--- config.mk ---
export PLATFORM = ihp-sg13g2
export DESIGN_NAME = pwl_reg_readback
export DESIGN_NICKNAME = d
export VERILOG_FILES = /design/src/rtl/pwl_reg_readback.sv
export SDC_FILE = /design/constraint.sdc
export NUM_CORES = 1
export LEC_CHECK = 0
export ABC_AREA = 1
export BUFFER_PORTS_ARGS = -buffer_cell sg13g2_buf_2
export CORE_MARGIN = 24
export CORE_UTILIZATION = 58
export CTS_BUF_LIST = sg13g2_buf_4 sg13g2_buf_8 sg13g2_buf_16
export DETAILED_ROUTE_END_ITERATION = 8
export PLACE_DENSITY_LB_ADDON = 0.15
export SYNTH_ARGS = -nofsm -noshare
export SYNTH_HDL_FRONTEND = slang
export SYNTH_SLANG_ARGS = --single-unit
--- constraint.sdc ---
create_clock -name clk -period 2.4 [get_ports clk]
set_input_delay 0.36 -clock clk [delete_from_list [all_inputs] [get_ports clk]]
set_output_delay 0.36 -clock clk [all_outputs]
set_load 0.01 [all_outputs]
--- src/rtl/pwl_reg_readback.sv ---
// rtl/pwl_reg_readback.sv - burst readback of per-channel synth registers as a byte stream
// Each 16-bit register is fetched, masked to its field width and sent low byte first.
module pwl_reg_readback #(
  parameter int NUM_CH     = 4,
  parameter int BURST_BITS = 5,
  localparam int CH_BITS   = $clog2(NUM_CH),
  localparam int ADDR_W    = CH_BITS + 3
) (
  input  logic                  clk,
  input  logic                  rst_n,
  input  logic                  req_valid,
  output logic                  req_ready,
  input  logic [ADDR_W-1:0]     req_addr,
  input  logic [BURST_BITS-1:0] req_len,
  output logic                  reg_re,
  output logic [ADDR_W-1:0]     reg_raddr,
  input  logic [15:0]           reg_rdata,
  output logic                  out_valid,
  input  logic                  out_ready,
  output logic [7:0]            out_data,
  output logic                  busy
);

  typedef enum logic [2:0] {
    IDLE,
    FETCH,
    LATCH,
    SEND_LO,
    SEND_HI
  } state_t;

  state_t                state, state_n;
  logic [ADDR_W-1:0]     cur_addr, cur_addr_n;
  logic [BURST_BITS-1:0] remaining, remaining_n;
  logic [15:0]           data, data_n;

  logic                  req_ready_n;
  logic                  reg_re_n;
  logic [ADDR_W-1:0]     reg_raddr_n;
  logic                  out_valid_n;
  logic [7:0]            out_data_n;
  logic                  busy_n;

  // Field widths of the eight per-channel registers; unused bits read as 0.
  function automatic logic [15:0] field_mask(input logic [2:0] reg_idx);
    case (reg_idx)
      3'd0:                field_mask = 16'h1FFF;
      3'd1:                field_mask = 16'h003F;
      3'd2, 3'd3, 3'd4:    field_mask = 16'h00FF;
      default:             field_mask = 16'hFFFF;
    endcase
  endfunction

  always_comb begin
    state_n     = state;
    cur_addr_n  = cur_addr;
    remaining_n = remaining;
    data_n      = data;

    case (state)
      IDLE: begin
        if (req_valid && req_ready) begin
          cur_addr_n  = req_addr;
          remaining_n = req_len;
          state_n     = FETCH;
        end
      end
      FETCH: state_n = LATCH;
      LATCH: begin
        data_n  = reg_rdata & field_mask(cur_addr[2:0]);
        state_n = SEND_LO;
      end
      SEND_LO: begin
        if (out_ready) state_n = SEND_HI;
      end
      SEND_HI: begin
        if (out_ready) begin
          if (remaining == '0) begin
            state_n = IDLE;
          end else begin
            remaining_n = remaining - 1'b1;
            cur_addr_n  = cur_addr + 1'b1;
            state_n     = FETCH;
          end
        end
      end
      default: state_n = IDLE;
    endcase

    // Outputs are decoded from the next state so they leave the block registered.
    req_ready_n = (state_n == IDLE);
    busy_n      = (state_n != IDLE);
    reg_re_n    = (state_n == FETCH);
    reg_raddr_n = (state_n == FETCH) ? cur_addr_n : reg_raddr;
    out_valid_n = (state_n == SEND_LO) || (state_n == SEND_HI);
    out_data_n  = 8'h00;
    if (state_n == SEND_LO) out_data_n = data_n[7:0];
    if (state_n == SEND_HI) out_data_n = data_n[15:8];
  end

  always_ff @(posedge clk or negedge rst_n) begin
    if (!rst_n) begin
      state     <= IDLE;
      cur_addr  <= '0;
      remaining <= '0;
      data      <= '0;
      req_ready <= 1'b1;
      reg_re    <= 1'b0;
      reg_raddr <= '0;
      out_valid <= 1'b0;
      out_data  <= 8'h00;
      busy      <= 1'b0;
    end else begin
      state     <= state_n;
      cur_addr  <= cur_addr_n;
      remaining <= remaining_n;
      data      <= data_n;
      req_ready <= req_ready_n;
      reg_re    <= reg_re_n;
      reg_raddr <= reg_raddr_n;
      out_valid <= out_valid_n;
      out_data  <= out_data_n;
      busy      <= busy_n;
    end
  end

  a_re_only_fetch: assert property (@(posedge clk) disable iff (!rst_n)
    reg_re |-> (state == FETCH));
  a_out_hold: assert property (@(posedge clk) disable iff (!rst_n)
    (out_valid && !out_ready) |=> (out_valid && $stable(out_data)));
  a_busy_state: assert property (@(posedge clk) disable iff (!rst_n)
    busy == (state != IDLE));

endmodule

# Yosys cells after proc, flatten, opt, wreduce, memory -nomap -nowiden
# Cells that the tools add are included.
[op_classes]
mul = 0
shift = 0
magnitude_cmp = 0
n_reduce_logical = 10
n_div = 0
n_addsub = 2
mux = 18
bitwise = 1
eq_ne = 14
[ops]
columns = ["op", "n"]
rows = [
  ["one-hot mux 16 bit (3 select lines)", 1],
  ["two-way mux 16 bit", 2],
  ["two-way mux 5 bit", 6],
  ["one-hot mux 5 bit (2 select lines)", 2],
  ["bitwise AND 16 bit", 1],
  ["two-way mux 8 bit", 2],
  ["equality test 3 x 2 -> 1 bit, second input constant", 5],
  ["one-hot mux 3 bit (5 select lines)", 1],
  ["equality test 3 x 1 -> 1 bit, second input constant", 3],
  ["equality test 3 bit, second input constant", 3],
  ["logical NOT 3 bit", 3],
  ["two-way mux 3 bit", 3],
  ["inequality test 2 bit, second input constant", 3],
  ["adder 5 x 1 -> 5 bit, second input constant", 1],
  ["logical NOT 5 bit", 1],
  ["subtractor 5 x 1 -> 5 bit, second input constant", 1],
  ["AND reduction 4 bit", 1],
  ["nonzero test 3 bit", 1],
  ["OR reduction 3 bit", 1],
  ["nonzero test 2 bit", 1],
  ["logical AND 1 bit", 1],
  ["logical OR 1 bit", 1],
  ["two-way mux 1 bit", 1],
]
[word_totals]
in_bits = 30
output_inout_bits = 17
mem_count = 0
reg_bits = 46
mem_bits_rw = 0
wordCells = 55
latchBits = 0
romBits = 0

# Depth between registers and ports, before layout
# Gate-level depths: netlist (run 1).
[logic_depth]
word_depth = 8
mapped_depth = 10
ltp_nobuf = 10

# Least setup slack after synthesis (run 1)
# No wires, ideal clock.
[synth_timing]
path_type = "input to register"
from = "input req_valid"
to = "register remaining[3]"
required_ns = 2.279
setup_ns = 0.121
setup_slack_ns = 1.318
path_buffers = 1
arrival_time_ns = 0.961
path_stages = 8
path_cell_list = "inv_1 -> nor3_2 -> nand2_2 -> inv_1 -> nor2_2 -> buf_4 -> o21ai_1 -> nand2b_1"
[synth_between]
elab_chain_len = 3
[synth_rtl]
columns = ["item", "line", "rtl"]
rows = [
  ["start, declared", "11", "input logic req_valid,"],
  ["logical AND 1 bit", "62", "if (req_valid && req_ready) begin"],
  ["inequality test 2 bit (no source line)", "n/a", ""],
  ["AND reduction 4 bit (no source line)", "n/a", ""],
  ["end signal, assigned", "116", "remaining <= remaining_n;"],
  ["end, declared", "34", "logic [BURST_BITS-1:0] remaining, remaining_n;"],
]
# Every way passes these cells.
# A chain may end at the register's enable or synchronous reset.

# Worst setup path in the final report (run 1)
[layout_timing]
from = "register state[0]"
to = "register out_data[5]"
[layout_between]
elab_chain_len = 5
word_cells_on_any_way = 14
classes_between = "eq/ne: 6; mux: 7; reduce/logical: 1"
[layout_rtl]
columns = ["item", "line", "rtl"]
rows = [
  ["start, declared", "32", "state_t state, state_n;"],
  ["start signal, assigned", "114", "state <= state_n;"],
  ["equality test 3 bit (tied with other cells)", "60", "case (state)"],
  ["one-hot mux 3 bit (5 select lines)", "60", ""],
  ["equality test 3 x 2 -> 1 bit", "97", "if (state_n == SEND_LO) out_data_n = data_n[7:0];"],
  ["two-way mux 8 bit", "97", ""],
  ["two-way mux 8 bit (*)", "98", "if (state_n == SEND_HI) out_data_n = data_n[15:8];"],
  ["via out_data_n[5]", "41", "logic [7:0] out_data_n;"],
  ["end signal, assigned", "122", "out_data <= out_data_n;"],
  ["end, declared", "20", "output logic [7:0] out_data,"],
]
# Mark *: on every way through the listed nets, which the timed path passes. The rest lies on a longest branch.

==> impl_metrics.env, run 1 <==
export IMPL_status="completed"
export IMPL_fin_crit_ns=1.37
export IMPL_p_seq_share_pct=62.3
export IMPL_hpwl_um=5020
export IMPL_ant_nets=0
export IMPL_min_path_type="reg -> reg"
export IMPL_reg2reg_from="state[0]"
export IMPL_fmax_ghz=0.729
export IMPL_path_cells="inv_2, nand2_2, nor2_2, buf_1, inv_2, a22oi_1, buf_1, inv_2, o21ai_1"
export IMPL_synth_top_area_cell="dfrbpq_1"
export IMPL_p_leak_nw=138
export IMPL_cp_top_family="buffers and inverters"
export IMPL_maxCapViolCount=0
export IMPL_clock_latency_ns=0.23
export IMPL_grt_pass1_vias=1564
export IMPL_critPathLaunchType="flop"
export IMPL_arrival_ns=1.47
export IMPL_worstPathMaxFanout=7
export IMPL_synth_top_cells_by_area="dfrbpq_1 62%, nand2_1 6.1%, o21ai_1 5.9%"
export IMPL_metal4WireLength_um=49
export IMPL_cts_sinks=46
export IMPL_skew_ns=0.00531
export IMPL_viasPerCell=5.62
export IMPL_hold_violations=0
export IMPL_crit_path_frequent_cell="inv_2"
export IMPL_synth_commonest_cells="46 x dfrbpq_1, 31 x nand2_1, 28 x inv_1"
export IMPL_synth_nets=234
export IMPL_drt_iter0_drc=66
export IMPL_num_vias=1505
export IMPL_avgSynthCellArea_sq_um=17.9
export IMPL_antenna_found_initial=0
export IMPL_syn_inst=204
export IMPL_cts_setup_buffers=0
export IMPL_cp_num_buf_inv=5
export IMPL_tns_ns=0
export IMPL_cp_required_ns=2.50
export IMPL_fin_crit_sh_pct=57.1
export IMPL_io_pins=47
export IMPL_grt_use_total_pct=5.62
export IMPL_critPathCaptureType="flop"
export IMPL_drt_first_pass_iters=4
export IMPL_fp_row_count=20
export IMPL_synth_top_cell_area_share_pct=61.6
export IMPL_fp_dieW_um=127
export IMPL_cts_inserted_buffers=9
export IMPL_rsz0062_at_grt="no"
export IMPL_critical_path_class="reg -> reg"
export IMPL_powerDensity_nw_per_um2=592
export IMPL_register_area_sq_um=2250
export IMPL_slew_headroom_pct=86.9
export IMPL_p_sw_w=0.000609
export IMPL_multi_input_area_sq_um=1140
export IMPL_cts_resized_gates=0
export IMPL_crit_start="state[0]"
export IMPL_yosysMostFrequentCell="dfrbpq_1"
export IMPL_cts_root_buffer_cell="buf_4"
export IMPL_hold_start="reg_raddr[2]"
export IMPL_setup_viol=0
export IMPL_h_tree_depth=3
export IMPL_tap_cells=0
export IMPL_drc=0
export IMPL_routabilityCongestion=0.509
export IMPL_wl_metal3_um=2880
export IMPL_core_sq_um=5990
export IMPL_netlist_area_sq_um=3660
export IMPL_insertedDiodeCount=0
export IMPL_wl_per_cell_um=23.8
export IMPL_vdd_drop_max_v=0.00630
export IMPL_swShare_pct=24.3
export IMPL_cts_buffer_depth=2
export IMPL_area_growth_synth_to_final_pct=15.8
export IMPL_finalMaxSlewViolations=0
export IMPL_hold_buffers=0
export IMPL_dr_max_layer_used="Metal4"
export IMPL_critPathSlowestCell="a22oi_1"
export IMPL_yosys_register_bits=46
export IMPL_drive_above_1_share_pct=26.5
export IMPL_critical_path_max_stage_delay_ns=0.21
export IMPL_drv_fanout=0
export IMPL_tritoncts="built"
export IMPL_layout_nets=298
export IMPL_port_buffers=46
export IMPL_dpl_worst_slack_ns=1.03
export IMPL_fillers=266
export IMPL_intPower_w=0.00190
export IMPL_totalWireLength_um=6370
export IMPL_p_comb_share_pct=25.7
export IMPL_synth_ff_type="dfrbpq_1"
export IMPL_die_y_um=127
export IMPL_ys_seq_area_share_pct=61.6
export IMPL_grt_max_degree=9
export IMPL_wl_metal2_um=3440
export IMPL_start_util_pct=61.2
export IMPL_ys_types=28
export IMPL_ys_warnings_count=1
export IMPL_dieArea_sq_um=16200
export IMPL_clkPwrFrac_pct=12.0
export IMPL_grt_pass1_wl_um=9810
export IMPL_grt_overflow=0
export IMPL_worstMarginPinSlew_ns=0.329
export IMPL_fin_ws_ns=1.03
export IMPL_path_clk_slew_ns=0.05
## stage by stage
step | hold WS, ns | cells | util [%] | instance area (sq um) | power [W]
floorplan | 0.274 | 204 | - | 3660 | 0.00200
global placement | 0.288 | 257 | 68.5 | 4100 | 0.00222
detailed placement | 0.289 | 257 | 68.5 | 4100 | 0.00223
CTS | 0.298 | 268 | 70.8 | 4240 | 0.00253
global route | 0.309 | 268 | 70.8 | 4240 | 0.00265
finish | 0.294 | 268 | 70.8 | 4240 | 0.00251
## flip-flops by register name, summed over array words and instances (netlist names)
name	flops
req_ready	1
reg_raddr	5
out_data	8
state	3
remaining	5
out_valid	1
data	16
cur_addr	5
busy	1
reg_re	1
## cell usage in the layout, fill, tap and decap left out, drive strengths merged, types with 4 or more instances in the layout
master  instances
buf            67
dfrbpq         46
inv            36
nand2          33
o21ai          24
nor2           12
nand3           8
a22oi           8
mux2            6
and2            5
a21o            5
nand2b          4
## cell families after synthesis
family | share of synthesized area [%]
and+or+nand+nor | 16.8
DFF | 61.6
AOI/OAI and AO/OA | 10.9
buffers and inverters | 7.33
muxes | 2.97
xor gates and xnor gates | 0.396
## worst reg2reg max path: stages (launching register included)
cell	delay (ns)
dfrbpq_1	0.20
inv_2	0.04
nand2_2	0.07
nor2_2	0.10
buf_1	0.18
inv_2	0.10
a22oi_1	0.21
buf_1	0.19
inv_2	0.07
o21ai_1	0.09
## routing by layer
layer   up-vias  global-route usage, %
Metal1      821                      -
Metal2      670                   14.0
Metal3       14                   9.01
Metal4        0                      0
Metal5        -                      0
## power groups by stage
stage / combinational (W) / clock [W] / sequential [W]
after floorplan: 0.000423 / 0 / 0.00158
after global placement: 0.000647 / 0 / 0.00157
after detailed placement: 0.000653 / 0 / 0.00158
after CTS: 0.000660 / 0.000306 / 0.00156
after global routing: 0.000734 / 0.000330 / 0.00158
final: 0.000645 / 0.000300 / 0.00156
## path summary, 6_finish.rpt
kind	end	slack [ns]	cells past startpoint
setup / recovery	out_data[5]	1.03	9
hold / removal	reg_raddr[2]	0.29	2
setup reg to reg	out_data[5]	1.03	9
hold reg to reg	reg_raddr[2]	0.29	2
max in group asynchronous	data[13]	1.56	3
min in group asynchronous	reg_raddr[4]	0.39	1
## cell type report
cell class,count,share of cell area (%)
sequential,46,53.1
clock inverter,2,0.257
timing repair buffer,58,11.9
multi-input combinational,119,26.9
inverter,34,4.71
clock buffer,9,3.08
(Power assumes the default switching activity.)
==> run 2: changes to the inputs <==
Settings changed: CORE_UTILIZATION 58 to 54.
Clock period 2.4 ns to 1.44 ns, I/O delays scaled along.
==> run 2 against run 1 <==
  * Via count is 0.33% higher
  * Count of clock-buffer cells in the layout stayed put
  * Largest power group unchanged
  * Design area is 0.39% higher
  * Combinational power is 67% higher
  * Flip-flop and latch count stayed put
  * Core utilization is 5.5 points lower
  * Setup slack worse by 0.79 ns
==> impl_metrics.env, run 2 (synthesis results as in run 1) <==
export IMPL_cts_root_buffer_cell="buf_4"
export IMPL_viasPerCell=5.61
export IMPL_start_util_pct=56.2
export IMPL_busiest_layer="Metal2"
export IMPL_hold_buffers=0
export IMPL_critical_path_class="reg -> reg"
export IMPL_totalWireLength_um=6450
export IMPL_largest_reg_flops=16
export IMPL_drt_first_pass_iters=4
export IMPL_antenna_found_initial=0
export IMPL_port_buffers=46
export IMPL_hpwl_um=5120
export IMPL_clock_latency_ns=0.23
export IMPL_drc=0
export IMPL_status="completed"
export IMPL_gr_usage_metal3_pct=8.47
export IMPL_top_regs="data (16), out_data (8)"
export IMPL_slew_headroom_pct=87.4
export IMPL_cts_setup_buffers=0
export IMPL_drive_above_1_share_pct=28.3
export IMPL_tritoncts="built"
export IMPL_tns_ns=0
export IMPL_hold_violations=0
export IMPL_io_pins=47
export IMPL_fmax_ghz=0.834
export IMPL_p_leak_nw=165
export IMPL_routabilityCongestion=0.502
export IMPL_core_sq_um=6520
export IMPL_grt_use_total_pct=5.35
export IMPL_min_path_type="in -> reg"
export IMPL_fp_row_count=21
export IMPL_worstMarginPinSlew_ns=0.316
export IMPL_grt_overflow=0
export IMPL_grt_max_degree=9
export IMPL_fp_dieW_um=130
export IMPL_metal2_usage_pct=13.5
export IMPL_path_clk_slew_ns=0.05
export IMPL_finalMaxSlewViolations=0
export IMPL_largest_register="data"
export IMPL_rsz0062_at_grt="no"
export IMPL_vdd_drop_max_v=0.00866
export IMPL_h_tree_depth=3
export IMPL_cts_sinks=46
export IMPL_layout_nets=299
export IMPL_critPathCaptureType="flop"
export IMPL_area_growth_synth_to_final_pct=16.3
export IMPL_cts_inserted_buffers=9
export IMPL_setup_viol=0
export IMPL_grtUsagemetal4_pct=0
export IMPL_critPathLaunchType="flop"
export IMPL_grt_pass1_vias=1646
export IMPL_drv_fanout=0
export IMPL_grt_pass1_wl_um=10200
export IMPL_p_total_w=0.00419
export IMPL_worstPathMaxFanout=8
export IMPL_powerDensity_nw_per_um2=983
export IMPL_num_vias=1510
export IMPL_insertedDiodeCount=0
export IMPL_cp_required_ns=1.53
export IMPL_die_y_um=130
export IMPL_ant_nets=0
export IMPL_arrival_ns=1.29
export IMPL_fin_hold_ws_ns=0.185
export IMPL_tap_cells=0
export IMPL_final_cell_mix="52 x buf_2, 46 x dfrbpq_1, 31 x nand2_1"
export IMPL_cts_resized_gates=0
export IMPL_skew_ns=0.00436
export IMPL_fin_crit_ns=1.20
export IMPL_cts_buffer_depth=2
export IMPL_mostFrequentLayoutCell="buf_2"
export IMPL_dieArea_sq_um=17000
export IMPL_maxCapViolCount=0
export IMPL_drt_iter0_drc=70
export IMPL_wl_per_cell_um=24.0
export IMPL_fin_crit_sh_pct=83.3
==> run 2: final timing paths <==
| check | end | depth (start not counted) | slack (ns) | startpoint |
|---|---|---|---|---|
| max | busy | 8 | 0.24 | remaining[0] |
| min | cur_addr[3] | 3 | 0.19 | req_addr[3] |
| max reg2reg | busy | 8 | 0.24 | remaining[0] |
| max in group asynchronous | reg_re | 3 | 0.82 | rst_n |
| min in group asynchronous | cur_addr[1] | 1 | 0.22 | rst_n |
| min reg2reg | data[11] | 2 | 0.30 | data[11] |
==> run 2: worst max-delay path, stage by stage (launching register included) <==
cell	delay, ns
dfrbpq_1	0.20
nor2_2	0.09
nand4_1	0.20
nand3_1	0.09
inv_2	0.05
nor2_2	0.06
buf_2	0.13
buf_1	0.11
nand3b_1	0.12
==> run 2: final cells by class <==
type	instances	area (sq um)
inverters	34	200
clock buffers	9	131
clock inverters	2	10.9
fillers	328	2260
flip-flops and latches	46	2250
repair buffers	59	523
multi-input cells	119	1140
==> run 2: metrics by stage <==
step / instance area [sq um] / cells / util (%) / setup slack, ns
after floorplan: 3660 / 204 / - / 0.466
after global placement: 4120 / 258 / 63.2 / 0.289
after detailed placement: 4120 / 258 / 63.2 / 0.239
after CTS: 4260 / 269 / 65.3 / 0.226
after global routing: 4260 / 269 / 65.3 / 0.0653
final: 4260 / 269 / 65.3 / 0.240
==> run 2: per-layer routing <==
metal,wire [um],vias up
Metal2,3540,674
Metal1,-,825
Metal4,21,0
Metal3,2890,11
Metal5,0,-
==> run 2: power breakdown <==
part           internal [W]  switching [W]
combinational      0.000477       0.000600
clock              0.000234       0.000271
sequential          0.00246       0.000144
